--- src/rtl/instruction_prefetch_queue.sv ---
// ============================================================================
// instruction_prefetch_queue
//
// Sequential instruction prefetcher sitting between the branch unit / icache
// and decode. It issues fetch requests at consecutive PCs, keeps up to
// MAX_OUTSTANDING cache requests in flight, and buffers returned instructions
// together with their PCs in a DEPTH-entry FIFO. A redirect flushes the FIFO,
// restarts fetch at redirect_pc and marks every in-flight response as stale.
//
// Ports:
//   clk, rst          clock (rising edge) and asynchronous active-high reset
//   redirect_valid/pc flush and restart fetch at redirect_pc
//   req_valid/ready   cache request handshake, req_addr = current fetch PC
//   rsp_valid/data    in-order cache responses, no backpressure
//   out_valid/ready   decode handshake, out_instr/out_pc = FIFO head
//   occupancy         number of valid FIFO entries
// ============================================================================
module instruction_prefetch_queue #(
    parameter int                    ADDR_WIDTH      = 32,
    parameter int                    INSTR_WIDTH     = 32,
    parameter int                    DEPTH           = 4,
    parameter int                    MAX_OUTSTANDING = 2,
    parameter int                    WORD_BYTES      = 4,
    parameter logic [ADDR_WIDTH-1:0] RESET_PC        = '0
) (
    input  logic                      clk,
    input  logic                      rst,
    input  logic                      redirect_valid,
    input  logic [ADDR_WIDTH-1:0]     redirect_pc,
    output logic                      req_valid,
    input  logic                      req_ready,
    output logic [ADDR_WIDTH-1:0]     req_addr,
    input  logic                      rsp_valid,
    input  logic [INSTR_WIDTH-1:0]    rsp_data,
    output logic                      out_valid,
    input  logic                      out_ready,
    output logic [INSTR_WIDTH-1:0]    out_instr,
    output logic [ADDR_WIDTH-1:0]     out_pc,
    output logic [$clog2(DEPTH):0]    occupancy
);

    localparam int PW = $clog2(DEPTH);
    localparam int CW = PW + 1;
    localparam int OW = $clog2(MAX_OUTSTANDING + 1);
    localparam int QW = (MAX_OUTSTANDING > 1) ? $clog2(MAX_OUTSTANDING) : 1;
    localparam logic [QW-1:0] Q_LAST = QW'(MAX_OUTSTANDING - 1);

    logic [ADDR_WIDTH-1:0]  r_fetch_pc;
    logic [OW-1:0]          r_inflight;
    logic [OW-1:0]          r_drop_cnt;
    logic [PW-1:0]          r_rd_ptr;
    logic [PW-1:0]          r_wr_ptr;
    logic [CW-1:0]          r_count;
    logic [INSTR_WIDTH-1:0] r_instr_mem [DEPTH];
    logic [ADDR_WIDTH-1:0]  r_pc_mem    [DEPTH];
    logic [ADDR_WIDTH-1:0]  r_pcq_mem   [MAX_OUTSTANDING];
    logic [QW-1:0]          r_pcq_wr;
    logic [QW-1:0]          r_pcq_rd;

    logic          w_credit_ok;
    logic          w_space_ok;
    logic          w_req_fire;
    logic          w_rsp_live;
    logic          w_push;
    logic          w_pop;
    logic [OW-1:0] w_inflight_nxt;
    logic [OW-1:0] w_drop_nxt;
    logic [QW-1:0] w_pcq_wr_inc;
    logic [QW-1:0] w_pcq_rd_inc;

    always_comb begin
        // Stale responses still occupy cache slots, so they count against the
        // outstanding limit. Reserving a FIFO slot for every live request means
        // a response can always be written without an overflow check.
        w_credit_ok = ({1'b0, r_inflight} + {1'b0, r_drop_cnt}) < (OW+1)'(MAX_OUTSTANDING);
        w_space_ok  = ({1'b0, r_count} + (CW+1)'(r_inflight)) < (CW+1)'(DEPTH);

        req_valid  = !redirect_valid && w_credit_ok && w_space_ok;
        req_addr   = r_fetch_pc;
        w_req_fire = req_valid && req_ready;

        w_rsp_live = rsp_valid && (r_drop_cnt == '0);
        w_push     = w_rsp_live && !redirect_valid;

        out_valid  = (r_count != '0) && !redirect_valid;
        out_instr  = r_instr_mem[r_rd_ptr];
        out_pc     = r_pc_mem[r_rd_ptr];
        occupancy  = r_count;
        w_pop      = out_valid && out_ready;

        w_pcq_wr_inc = (r_pcq_wr == Q_LAST) ? '0 : r_pcq_wr + QW'(1);
        w_pcq_rd_inc = (r_pcq_rd == Q_LAST) ? '0 : r_pcq_rd + QW'(1);

        w_inflight_nxt = r_inflight;
        if (w_req_fire && !w_rsp_live) begin
            w_inflight_nxt = r_inflight + OW'(1);
        end else if (!w_req_fire && w_rsp_live) begin
            w_inflight_nxt = r_inflight - OW'(1);
        end

        // On redirect every live request turns stale; a response arriving in
        // the redirect cycle itself is discarded right away and not counted.
        w_drop_nxt = r_drop_cnt;
        if (redirect_valid) begin
            w_drop_nxt = r_drop_cnt + r_inflight - OW'(rsp_valid);
        end else if (rsp_valid && !w_rsp_live) begin
            w_drop_nxt = r_drop_cnt - OW'(1);
        end
    end

    always_ff @(posedge clk or posedge rst) begin
        if (rst) begin
            r_fetch_pc <= RESET_PC;
            r_inflight <= '0;
            r_drop_cnt <= '0;
            r_rd_ptr   <= '0;
            r_wr_ptr   <= '0;
            r_count    <= '0;
            r_pcq_wr   <= '0;
            r_pcq_rd   <= '0;
        end else if (redirect_valid) begin
            r_fetch_pc <= redirect_pc;
            r_inflight <= '0;
            r_drop_cnt <= w_drop_nxt;
            r_rd_ptr   <= '0;
            r_wr_ptr   <= '0;
            r_count    <= '0;
            // The PC queue is left alone apart from the normal pop: the stale
            // responses consume exactly the entries of the flushed requests,
            // so the first live response lines up with the entry written by
            // the first request to redirect_pc.
            if (rsp_valid) begin
                r_pcq_rd <= w_pcq_rd_inc;
            end
        end else begin
            if (w_req_fire) begin
                r_fetch_pc <= r_fetch_pc + ADDR_WIDTH'(WORD_BYTES);
                r_pcq_wr   <= w_pcq_wr_inc;
            end
            if (rsp_valid) begin
                r_pcq_rd <= w_pcq_rd_inc;
            end
            r_inflight <= w_inflight_nxt;
            r_drop_cnt <= w_drop_nxt;
            if (w_push) begin
                r_wr_ptr <= r_wr_ptr + PW'(1);
            end
            if (w_pop) begin
                r_rd_ptr <= r_rd_ptr + PW'(1);
            end
            if (w_push && !w_pop) begin
                r_count <= r_count + CW'(1);
            end else if (!w_push && w_pop) begin
                r_count <= r_count - CW'(1);
            end
        end
    end

    // Storage arrays carry no reset; validity is tracked by the pointers.
    always_ff @(posedge clk) begin
        if (w_push) begin
            r_instr_mem[r_wr_ptr] <= rsp_data;
            r_pc_mem[r_wr_ptr]    <= r_pcq_mem[r_pcq_rd];
        end
        if (w_req_fire) begin
            r_pcq_mem[r_pcq_wr] <= r_fetch_pc;
        end
    end

endmodule

--- config.mk ---
export PLATFORM = asap7
export DESIGN_NAME = instruction_prefetch_queue
export DESIGN_NICKNAME = d
export VERILOG_FILES = /design/src/rtl/instruction_prefetch_queue.sv
export SDC_FILE = /design/constraint.sdc
export NUM_CORES = 1
export LEC_CHECK = 0
export BUFFER_PORTS_ARGS = -buffer_cell BUFx2_ASAP7_75t_R
export CORE_MARGIN = 1
export CORE_UTILIZATION = 35
export CORNER = WC
export CTS_BUF_LIST = BUFx2_ASAP7_75t_R
export CTS_CLUSTER_DIAMETER = 10
export DETAILED_ROUTE_END_ITERATION = 12
export GPL_TIMING_DRIVEN = 1
export HOLD_SLACK_MARGIN = 15.0
export SETUP_SLACK_MARGIN = 15.0
export SYNTH_ARGS = -nofsm -noshare
export SYNTH_HDL_FRONTEND = slang
export SYNTH_SLANG_ARGS = --single-unit
--- constraint.sdc ---
# times in ps, capacitances in fF
create_clock -name clk -period 710 [get_ports clk]
set_input_delay 142 -clock clk [delete_from_list [all_inputs] [get_ports clk]]
set_output_delay 142 -clock clk [all_outputs]
set_load 5 [all_outputs]
==> summary.md, run 1 <==
| Metric | Value |
|---|---|
| CTS clk-pin slew, worst paths | `~37 ps` |
| Pre-antenna DRT Iters | `4` |
| LEAKAGE | `3.23 uW` |
| HPWL after DPL | `about 3400 um` |
| Maxcap violations | `0` |
| Crit path launch type | `register` |
| HP Class | `input pin to register` |
| Simple-gate share of the synthesized area | `0.220` |
| Fmax | `approximately 1.5 GHz` |
| Detailed-routing wirelength on M2 | `2380 um` |
| Ranking of synthesized cells by area | `DFFHQNx1 (38%), AO21x1 (13%), NOR2x1 (9.5%)` |
| Peak VDD IR | `~0.0026 V` |
| Die ar. | `between 800 and 900 sq um` |
| Gpl congestion | `roughly 0.54` |
| # rows | `98` |
| Final setup vio count | `0` |
| Antenna Violating Nets Remaining | `0` |
| Placed Instances | `2260` |
| Syn Inst Count | `roughly 1900` |
| CTS tree | `built` |
| Compound-Gate Fraction of Synth Area | `0.252` |
| Die height | `between 20 and 30 um` |
| Vias in the first global route | `approximately 16000` |
| First-pass GRT wire length | `8190 um` |
| Via density | `just under 7` |
| Post-route DRC violation count | `0` |
| Crit path DAT | `approximately 530 ps` |
| Later-pin clock latency in the skew report | `~170 ps` |
| M4 wire len | `slightly above 500 um` |
| Port Buffers | `170` |
| Yosys Warn Count | `1` |
| # IOs | `171` |
| CTS HTree Levels | `3` |
| Max FO, Critical Path | `13` |
| Total length of routed M3 wires | `2500 um` |
| Main combinational cell family by area after synthesis | `compound AO/OA/AOI/OAI gates` |
| DR WL/cell | `approximately 2.2 um` |
| Crit share post-route | `0.950` |
| Seq/Total Area, Yosys | `0.447` |
| Status | `complete, no violations` |
| Yosys reg bits | `roughly 370` |
| Critical Path Sink Type | `output port` |
| Clock Sink Count | `between 300 and 400` |
| Min cycle time layout | `675 ps` |
| Total GRT Usage | `0.0766` |
| CTS Buf Count | `70` |
| DR iter-0 viols | `~340` |
| Pwr dens | `7790 nW/um^2` |
| Cell variety after synth | `32` |
| Final Net Count | `2279` |
| Slew HR | `0.251` |
| Synth top area share | `0.378` |
| Ant. Diodes | `0` |
| RSZ-0062 raised after global routing | `true` |
| Xor-xnor portion of the synthesized cell area | `0.00910` |
| Crit Path Class | `register to output port` |
| Largest area contributor in the netlist | `DFFHQNx1` |
| Chip Width | `28.6 um` |
| Root buf cell | `BUFx2` |
| Skew final | `around 21 ps` |
| Final Max Tran Viols | `0` |
| Final hold vios | `0` |
| Total wire length | `5550 um` |
| Fillers | `around 3500` |
| Grt ovf | `0` |
| Pin count of the biggest net entering global routing | `73` |
| Req. time, crit path | `around 570 ps` |
| Layout cell share with drive strength beyond 1 | `0.335` |
| Final instance area | `284 sq um` |
| Vias | `17500` |
| Syn Area/Cell | `~0.13 sq um` |
| Area growth, synth to finish | `15.0%` |
| Initial Utilization | `0.352` |
| Pwr Total | `roughly 2200 uW` |
| Area share of fa/ha/maj cells after synthesis | `0` |
| Mapped Area | `about 250 sq um` |
| Core ar. | `702 sq um` |
| Worst slew pin tran | `between 200 and 250 ps` |
| Longest Clk Path Bufs | `3` |
| Post-Layout Cell Count | `2510` |
| Placed cell areas | `about 260 sq um` |
report_power, final:
part | internal (uW) | switching [uW] | total (uW)
sequential | 825 | 149 | 976
combinational | 475 | 456 | 933
clock | 126 | 178 | 303
state kept, by name (all words and copies together), names as in the netlist:
name         flops
r_pcq_rd         1
r_wr_ptr         2
r_instr_mem    128
r_drop_cnt       2
r_rd_ptr         2
r_pc_mem       128
occupancy        3
r_pcq_wr         1
req_addr        32
r_inflight       2
r_pcq_mem       64
layout make-up:
cell class | instances | area, sq um | share of cell area
Clock inverter | 14 | 0.831 | 0.00293
Timing Repair Buffer | 326 | 28.7 | 0.101
Tie cell | 45 | 1.97 | 0.00693
Tap cell | 246 | 7.17 | 0.0253
Clock buffer | 113 | 8.24 | 0.0290
Multi-Input combinational cell | 1252 | 120 | 0.422
Inverter | 149 | 6.75 | 0.0238
Sequential cell | 365 | 110 | 0.389
worst max-delay path, stage by stage (launching register included):
cell and delay, ps:
DFFASRHQNx1 100, BUFx3 41, BUFx12f 32, BUFx10 40, NAND2x1 15, OA211x2 53
AO21x1 39, BUFx3 40
synthesized netlist by cell type:
| cell | instances |
|---|---|
| AND2x2 | 19 |
| AND3x1 | 12 |
| AND4x1 | 14 |
| AND5x1 | 4 |
| AO211x2 | 2 |
| AO21x1 | 358 |
| AO221x1 | 9 |
| AO22x1 | 5 |
| AO31x2 | 2 |
| AO32x1 | 8 |
| AOI211x1 | 1 |
| AOI21x1 | 3 |
| AOI221x1 | 1 |
| BUFx2 | 130 |
| BUFx3 | 15 |
| BUFx6f | 2 |
| DFFASRHQNx1 | 45 |
| DFFHQNx1 | 320 |
| INVx1 | 149 |
| NAND2x1 | 168 |
| NAND3x1 | 1 |
| NOR2x1 | 269 |
| NOR3x1 | 4 |
| OA211x2 | 73 |
| OA21x2 | 99 |
| OAI21x1 | 67 |
| OR2x2 | 74 |
| OR3x1 | 31 |
| OR4x1 | 11 |
| OR5x1 | 3 |
| TIEHIx1 | 1 |
| XNOR2x2 | 14 |
stage by stage:
stage | util | setup WS [ps] | hold slack (ps) | setup TNS, ps
4_1_cts | 0.392 | 4.26 | 18.4 | 0
3_3_place_gp | 0.372 | 110 | 98.9 | 0
6_report | 0.405 | 35.3 | 44.0 | 0
5_1_grt | 0.405 | -12.8 | 15.0 | -251
3_5_place_dp | 0.372 | 108 | 98.9 | 0
2_1_floorplan | - | 186 | 96.7 | 0
logic make-up (layout without fill, tap and decap cells):
logic type,after synthesis,in the layout
compound gates,628,628
simple gates,610,610
flops,365,365
buf+inv,296,602
xor+xnor,14,14
other cells,1,45
timing repair:
action                                  4_1_cts  5_1_grt
pin swaps                                     0       13
cloned                                        0       10
endpoints found under the setup margin       65       65
hold buffers                                 61       42
setup buffers                                 2        8
resized for setup                            20      117
hold endpoints to repair                    174      123
final timing paths:
path | from | endpoint | slack, ps | depth (start not counted)
max | r_rd_ptr[0]$_DFFE_PP0P_ | out_instr[28] | 35 | 7
min reg2reg | req_addr[0]$_DFFE_PP0P_ | r_pcq_mem[1][0]$_DFFE_PP_ | 95 | 2
max in group asynchronous | rst | req_addr[7]$_DFFE_PP0P_ | 496 | 5
max reg2reg | r_drop_cnt[1]$_DFFE_PP0P_ | req_addr[20]$_DFFE_PP0P_ | 139 | 4
min in group asynchronous | rst | req_addr[23]$_DFFE_PP0P_ | 54 | 4
min | rsp_data[23] | r_instr_mem[0][23]$_DFFE_PP_ | 44 | 3
metal layers:
| metal | GRT usage | share of wire | up-vias |
|---|---|---|---|
| M7 | 0 | 0 | - |
| M6 | 0 | 0 | 0 |
| M5 | 0.0179 | 0.028 | 0 |
| M4 | 0.0246 | 0.092 | 176 |
| M3 | 0.144 | 0.45 | 893 |
| M2 | 0.189 | 0.43 | 9503 |
| M1 | - | - | 6909 |
placed cells by master (no fill, tap or decap), types with 31 or more instances in the layout:
cell type and count:
OA211x2 73, OR3x1 31, OAI21x1 67, BUFx3 58, DFFHQNx1 320, TIEHIx1 45, BUFx2 347, DFFASRHQNx1 45
NAND2x1 150, INVx1 146, OA21x2 99, AO21x1 357, NOR2x1 269, OR2x2 74
Note: power is estimated with default switching activity, not from simulation.
==> inputs of run 2 (changes only) <==
- ABC_AREA: not set -> 1
==> run 2 against run 1 <==
Non-clock buffer count rose by 19. Clock skew fell by 1.8 ps. Count of clock-buffer cells in the layout fell by 3. Combinational power rose by 24%. Die area fell by 0.78%. Fmax rose by 1.0%. Via count fell by 1.1%. Synthesized cell count fell by 2.1%. Synthesized area fell by 0.83%. Clock power fell by 1%. Critical endpoint is now out_instr[1]. Largest cell class unchanged.
==> summary.md, run 2 <==
| Metric | Value |
|---|---|
| Synth async-reset ratio | `0.123 (unchanged)` |
| Family with the most delay on the worst path | `buffers and inverters (unchanged)` |
| # IOs | `171 (unchanged)` |
| CTS Buf Count | `69 (was 70)` |
| GRT M3 Usage | `0.142 (was 0.144)` |
| Pre-CTS setup slack | `134 ps (was 108 ps)` |
| Cell variety after synth | `34 (was 32)` |
| Area growth, synth to finish | `15.1% (was 15.0%)` |
| Pre-antenna DRT Iters | `4 (unchanged)` |
| Pwr dens | `8480 nW/um^2 (was 7790 nW/um^2)` |
| Most common cell after layout, fill and taps aside | `AO21x1 (unchanged)` |
| Most frequent CP cell | `AO21x1 (was BUFx3)` |
| Most frequent cells in the layout | `AO21x1 (589), NOR2x1 (360), BUFx2 (351) (was AO21x1 (357), BUFx2 (347), DFFHQNx1 (320))` |
| Largest registers | `r_instr_mem (128), r_pc_mem (128), r_pcq_mem (64) (unchanged)` |
| Buf+Inv Stages, Crit Path | `3 (was 4)` |
| Post-route DRC violation count | `0 (unchanged)` |
| Commonest cells in the synthesized netlist | `AO21x1 (589), NOR2x1 (360), DFFHQNx1 (320) (was AO21x1 (358), DFFHQNx1 (320), NOR2x1 (269))` |
| Peak VDD IR | `0.00284 V (was 0.00264 V)` |
| Reg2reg path depth | `7 (was 4)` |
| Count leader, synth | `AO21x1 (unchanged)` |
| Critical Path Sink Type | `output port (unchanged)` |
| Synth top area share | `0.381 (was 0.378)` |
| Crit Path Class | `register to output port (unchanged)` |
| GR Util M2 | `0.200 (was 0.189)` |
| Hold_sp | `redirect_valid (was rsp_data[23])` |
| Final hold vios | `0 (unchanged)` |
| Maxcap violations | `0 (unchanged)` |
| HP Class | `input pin to register (unchanged)` |
| Fin Setup TNS | `0 ps (unchanged)` |
| Clock Sink Count | `365 (unchanged)` |
| Main synth FF type | `DFFHQNx1 (unchanged)` |
| # rows | `97 (was 98)` |
| Fmax | `1.50 GHz (was 1.48 GHz)` |
| LEAKAGE | `3.14 uW (was 3.23 uW)` |
| Syn Inst Count | `1874 (was 1914)` |
| Gpl congestion | `0.539 (about the same)` |
| Crit-path cells | `BUFx10, BUFx16f, AO21x1, AO21x1, NAND2x1, BUFx3 (was BUFx3, BUFx12f, BUFx10, NAND2x1, OA211x2, AO21x1, BUFx3)` |
| Vias | `17300 (was 17500)` |
| CTS HTree Levels | `3 (unchanged)` |
| HPWL after DPL | `3450 um (was 3400 um)` |
| Final setup vio count | `0 (unchanged)` |
| M4 Usage GRT | `0.0281 (was 0.0246)` |
| FF-to-FF Start | `r_drop_cnt[1]$_DFFE_PP0P_ (unchanged)` |
| Antenna Violating Nets Remaining | `0 (unchanged)` |
| Fillers | `3442 (was 3479)` |
| Longest Clk Path Bufs | `3 (unchanged)` |
| RSZ-0062 raised after global routing | `true (unchanged)` |
| Status | `complete, no violations (unchanged)` |
| Seq/Total Area, Yosys | `0.451 (was 0.447)` |
| Crit path launch type | `register (unchanged)` |
| Grt ovf | `0 (unchanged)` |
| CTS tree | `built (unchanged)` |
| Via density | `6.92 (was 6.96)` |
| CTS clk-pin slew, worst paths | `42 ps (was 37 ps)` |
| Root buf cell | `BUFx2 (unchanged)` |
| Crit share post-route | `0.940 (was 0.950)` |
| Initial Utilization | `0.354 (was 0.352)` |
| Skew final | `19.1 ps (was 20.9 ps)` |
| Slowest stage cell, crit path | `DFFASRHQNx1 (unchanged)` |
| Post-Layout Cell Count | `2501 (was 2510)` |
| Final instance area | `282 sq um (was 284 sq um)` |
| First-pass GRT wire length | `8190 um (about the same)` |
| Worst path max stage delay | `99 ps (was 100 ps)` |
| Chip Width | `28.4 um (was 28.6 um)` |
| Req. time, crit path | `568 ps (about the same)` |
| Min-Delay Path Depth | `4 (was 3)` |
| Die height | `28.4 um (was 28.6 um)` |
| Layout cell share with drive strength beyond 1 | `0.249 (was 0.335)` |
| Max FO, Critical Path | `36 (was 13)` |
| Die ar. | `809 sq um (was 816 sq um)` |
| Core ar. | `692 sq um (was 702 sq um)` |
| Port Buffers | `170 (unchanged)` |
| FF/Latch Area | `110 sq um (unchanged)` |
| Slew HR | `0.325 (was 0.251)` |
| Placed Instances | `2232 (was 2260)` |
| Largest area contributor in the netlist | `DFFHQNx1 (unchanged)` |
| Crit path DAT | `526 ps (was 533 ps)` |
| Post-route setup slack | `42.3 ps (was 35.3 ps)` |
| Worst slew pin tran | `216 ps (was 240 ps)` |
| Top Usage Layer GRT | `M2 (unchanged)` |
| Ant. Diodes | `0 (unchanged)` |
| Placed cell areas | `258 sq um (was 261 sq um)` |
| Vias in the first global route | `15500 (was 15700)` |
| Final Max Tran Viols | `0 (unchanged)` |
| Yosys reg bits | `365 (unchanged)` |
| Mapped Area | `245 sq um (was 247 sq um)` |
| Total wire length | `5620 um (was 5550 um)` |
| Yosys Warn Count | `1 (unchanged)` |
| Syn Area/Cell | `0.131 sq um (was 0.129 sq um)` |
| DR WL/cell | `2.25 um (was 2.21 um)` |
| Final Net Count | `2276 (was 2279)` |
| Flop-to-flop setup slack | `169 ps (was 139 ps)` |
| Min cycle time layout | `668 ps (was 675 ps)` |
| Pin count of the biggest net entering global routing | `73 (unchanged)` |
| Total GRT Usage | `0.0785 (was 0.0766)` |
| Multi-input logic area | `118 sq um (was 120 sq um)` |
| Hold Path End | `r_wr_ptr[0]$_DFFE_PP0P_ (was r_instr_mem[0][23]$_DFFE_PP_)` |
| FF-to-FF End | `r_instr_mem[1][6]$_DFFE_PP_ (was req_addr[20]$_DFFE_PP0P_)` |
| DR iter-0 viols | `276 (was 341)` |
| Ranking of synthesized cells by area | `DFFHQNx1 (38%), AO21x1 (21%), NOR2x1 (13%) (was DFFHQNx1 (38%), AO21x1 (13%), NOR2x1 (9.5%))` |
| Later-pin clock latency in the skew report | `169 ps (was 168 ps)` |
## run 2: changes by cell type in the layout (fill, tap and decap cells not counted), moves of 23 or more
cell,before,now
NOR2x1,269,360
OAI21x1,67,39
AOI22x1,0,23
AO21x1,357,589
OA21x2,99,37
OR2x2,74,0
INVx1,146,91
OA211x2,73,0
OR3x1,31,8
## run 2: cell type report
type / count / share of cell area
repair inverters: 4 / 0.00243
clock buffers: 110 / 0.0285
well taps: 243 / 0.0252
inverters: 97 / 0.0169
flip-flops and latches: 365 / 0.392
repair buffers: 345 / 0.107
clock inverters: 13 / 0.00279
multi-input cells: 1279 / 0.419
tie cells: 45 / 0.00699
## run 2: through the flow
step	hold slack [ps]	total power [uW]	utilization
floorplan	94.4	1840	-
global placement	96.2	2020	0.373
detailed placement	96.8	2030	0.373
CTS	16.0	2340	0.397
global route	16.2	2490	0.407
finish	48.9	2390	0.407
## run 2: worst max path at each step
stage,from,to,depth (start not counted)
finish,r_rd_ptr[0]$_DFFE_PP0P_,out_instr[1],6
global route,r_rd_ptr[0]$_DFFE_PP0P_,out_instr[1],6
CTS,r_rd_ptr[0]$_DFFE_PP0P_,out_instr[11],6
detailed placement,rsp_valid,r_instr_mem[2][28]$_DFFE_PP_,8
global placement,rsp_valid,r_instr_mem[2][30]$_DFFE_PP_,8
floorplan,r_rd_ptr[0]$_DFFE_PP0P_,out_instr[28],6
## run 2: report_power, final
| part | internal, uW | total, uW | switching (uW) |
|---|---|---|---|
| Clock | 122 | 299 | 177 |
| Sequential | 803 | 932 | 128 |
| Combinational | 551 | 1160 | 605 |
| Total | 1480 | 2390 | 910 |
## run 2: logic make-up (layout without fill, tap and decap cells)
kind of cell | after synthesis | in the layout | synth area share
AO/OA/AOI/OAI | 709 | 709 | 0.268
AND/OR/NAND/NOR | 556 | 556 | 0.204
flip-flops | 365 | 365 | 0.451
buffers and inverters | 229 | 569 | 0.0672
XOR/XNOR | 14 | 14 | 0.00917
other | 1 | 45 | 0.000179
## run 2: metal layers
| layer | routed length, um | part of all wire | up-vias |
|---|---|---|---|
| M3 | 2470 | 0.44 | 940 |
| M5 | 141 | 0.025 | 0 |
| M6 | 0 | 0 | 0 |
| M7 | 0 | 0 | - |
| M2 | 2440 | 0.43 | 9375 |
| M4 | 573 | 0.10 | 147 |
| M1 | - | - | 6835 |
## run 2: worst register-to-register path: stages (launching register included)
cell	delay (ps)
DFFASRHQNx1	124
INVx2	38
NOR2x2	50
AND3x1	55
AND2x2	82
BUFx5	94
NOR2x1	47
AO21x1	37
## run 2: repair_timing
item | 4_1_cts | 5_1_grt
pin swaps | 2 | 27
endpoints found under the hold margin | 177 | 115
resized for setup | 32 | 108
endpoints found under the setup margin | 64 | 64
hold buffers | 89 | 35
cloned | 1 | 11
setup buffers | 5 | 5
==> inputs of run 3 (changes only) <==
- clock period: 710 -> 810 ps (I/O delays scaled with it)
==> run 3 against run 2 <==
First-iteration DRC count stayed put. Register-to-register slack better by 66 ps. Utilization is 1.4 points lower. Critical endpoint is now out_instr[2]. Count of clock-buffer cells in the layout down 10. Critical path depth did not move. Sequential share of layout area grew 1.4 points.
==> summary.md, run 3 (same netlist as run 2, synthesis figures left out) <==
| Metric | Value |
|---|---|
| Status | `complete, no violations (unchanged)` |
| Crit path from | `r_rd_ptr[0]$_DFFE_PP0P_ (unchanged)` |
| M4 wire len | `505 um (was 573 um)` |
| HP Class | `input pin to register (unchanged)` |
| Max FO, Critical Path | `80 (was 36)` |
| Post-route setup slack | `65.9 ps (was 42.3 ps)` |
| Crit path launch type | `register (unchanged)` |
| Vias | `17000 (was 17300)` |
| CTS Buf Count | `69 (unchanged)` |
| Later-pin clock latency in the skew report | `167 ps (was 169 ps)` |
| Final setup vio count | `0 (unchanged)` |
| HPWL after DPL | `3380 um (was 3450 um)` |
| Gpl congestion | `0.544 (was 0.539)` |
| Area growth, synth to finish | `11.1% (was 15.1%)` |
| Flop-to-flop setup slack | `235 ps (was 169 ps)` |
| Ant. Diodes | `0 (unchanged)` |
| Worst path max stage delay | `92 ps (was 99 ps)` |
| Antenna Violating Nets Remaining | `0 (unchanged)` |
| Fin util | `0.393 (was 0.407)` |
| DR iter-0 viols | `276 (unchanged)` |
| CTS HTree Levels | `3 (unchanged)` |
| # IOs | `171 (unchanged)` |
| Clock share of power | `0.125 (about the same)` |
| Worst slew pin tran | `255 ps (was 216 ps)` |
| First-pass GRT wire length | `8070 um (was 8190 um)` |
| Skew final | `18.2 ps (was 19.1 ps)` |
| Grt ovf | `0 (unchanged)` |
| Post-route DRC violation count | `0 (unchanged)` |
| FF-to-FF Start | `r_drop_cnt[1]$_DFFE_PP0P_ (unchanged)` |
| Initial Utilization | `0.354 (unchanged)` |
| Peak VDD IR | `0.00270 V (was 0.00284 V)` |
| Final Max Tran Viols | `0 (unchanged)` |
| CTS clk-pin slew, worst paths | `40 ps (was 42 ps)` |
| Port Buffers | `170 (unchanged)` |
| Core ar. | `692 sq um (unchanged)` |
| Flop pwr share | `0.407 (was 0.390)` |
| RSZ-0062 raised after global routing | `false (was true)` |
| Sw frac | `0.386 (was 0.381)` |
| Detailed-routing wirelength on M2 | `2300 um (was 2440 um)` |
| P_int | `1230 uW (was 1480 uW)` |
| Switching pwr | `777 uW (was 910 uW)` |
| # rows | `97 (unchanged)` |
| Req. time, crit path | `648 ps (was 568 ps)` |
| Total GRT Usage | `0.0770 (was 0.0785)` |
| LEAKAGE | `2.92 uW (was 3.14 uW)` |
| Most common cell after layout, fill and taps aside | `AO21x1 (unchanged)` |
| Layout cell share with drive strength beyond 1 | `0.224 (was 0.249)` |
| Clock Sink Count | `365 (unchanged)` |
| Pre-antenna DRT Iters | `4 (unchanged)` |
| Total wire length | `5300 um (was 5620 um)` |
| CTS tree | `built (unchanged)` |
| Crit-path cells | `BUFx3, BUFx5, AO21x1, AO21x1, NAND2x1, BUFx2 (was BUFx10, BUFx16f, AO21x1, AO21x1, NAND2x1, BUFx3)` |
| Critical Path Sink Type | `output port (unchanged)` |
| Pre-CTS setup slack | `142 ps (was 134 ps)` |
| Via density | `6.99 (was 6.92)` |
| Fillers | `3295 (was 3442)` |
| Maxcap violations | `0 (unchanged)` |
| Final Net Count | `2209 (was 2276)` |
| Crit path DAT | `582 ps (was 526 ps)` |
| Final hold vios | `0 (unchanged)` |
| Most frequent CP cell | `AO21x1 (unchanged)` |
| Hold_sp | `redirect_pc[26] (was redirect_valid)` |
| Min cycle time layout | `around 740 ps` |
| Chip Width | `28.4 um (unchanged)` |
| Root buf cell | `BUFx2 (unchanged)` |
| Fmax | `1.34 GHz` |
| Die ar. | `809 sq um (unchanged)` |
| Pin count of the biggest net entering global routing | `81 (was 73)` |
| Fin Setup TNS | `0 ps (unchanged)` |
| Largest registers | `r_instr_mem (128), r_pc_mem (128), r_pcq_mem (64) (unchanged)` |
| DR WL/cell | `2.18 um (was 2.25 um)` |
| Slew HR | `0.202 (was 0.325)` |
| Pwr dens | `7410 nW/um^2 (was 8480 nW/um^2)` |
| Most frequent cells in the layout | `AO21x1 (589), NOR2x1 (360), BUFx2 (355) (was AO21x1 (589), NOR2x1 (360), BUFx2 (351))` |
| Vias in the first global route | `15700 (was 15500)` |
| Total length of routed M3 wires | `2330 um (was 2470 um)` |
| Crit share post-route | `0.919` |
| Die height | `28.4 um (unchanged)` |
| Slowest stage cell, crit path | `DFFASRHQNx1 (unchanged)` |
| Crit Path Class | `register to output port (unchanged)` |
| Comb pwr share | `0.467 (was 0.485)` |
| Longest Clk Path Bufs | `3 (unchanged)` |
==> run 3: cell types whose count changed in the layout (fill, tap and decap cells not counted), sizes merged <==
cell	change
BUF	-74
CKINVDC	-2
INV	+1
==> run 3: critical path, delay by kind of cell, from the launching register on <==
family | cells | cell delay, ps
flops | 1 | 92
simple gates | 1 | 26
buf+inv | 3 | 176
compound gates | 2 | 97
==> run 3: final timing paths <==
path                                           endpoint  depth (start not counted)
max                                        out_instr[2]                          6
min                            req_addr[26]$_DFFE_PP0P_                          4
max reg2reg                r_instr_mem[0][30]$_DFFE_PP_                          7
min reg2reg                  r_pcq_mem[0][19]$_DFFE_PP_                          2
max in group asynchronous      req_addr[20]$_DFFE_PP0P_                          3
min in group asynchronous       req_addr[2]$_DFFE_PP0P_                          2
==> run 3: through the flow <==
stage,hold WS (ps),instances,total power [uW],cell area [sq um]
2_1_floorplan,94.4,1918,1610,247
3_3_place_gp,96.7,2232,1770,258
3_5_place_dp,96.9,2232,1780,258
4_1_cts,15.2,2382,2020,269
5_1_grt,15.1,2426,2100,272
6_report,44.9,2426,2010,272
==> run 3: timing repair <==
action	4_1_cts	5_1_grt
hold endpoints to repair	52	113
endpoints found under the setup margin	37	41
gates cloned	0	1
setup buffers	0	2
resized for setup	3	3
hold buffers	35	41
pin swaps	0	0
==> run 3: area by class of cell <==
type	count	area [sq um]	share of cell area
Clock buffer	100	7.29	0.0268
Clock inverter	15	0.933	0.00343
Inverter	97	4.45	0.0164
Multi-Input combinational cell	1279	118	0.434
Sequential cell	365	110	0.406
Tap cell	243	7.09	0.0261
Tie cell	45	1.97	0.00724
Timing Repair Buffer	281	21.8	0.0801
Timing Repair inverter	1	0.0875	0.000322
==> run 3: power groups by stage <==
stage	combinational [uW]	sequential [uW]	clock, uW
2_1_floorplan	789	820	0
4_1_cts	944	821	258
3_5_place_dp	939	838	0
6_report	941	820	252
3_3_place_gp	932	836	0
5_1_grt	991	830	275
==> run 3: metal layers <==
layer	vias to the layer above	global-route usage
M4	176	0.0277
M6	0	0
M3	821	0.144
M7	-	0
M2	9266	0.189
M5	2	0.0178
M1	6693	-
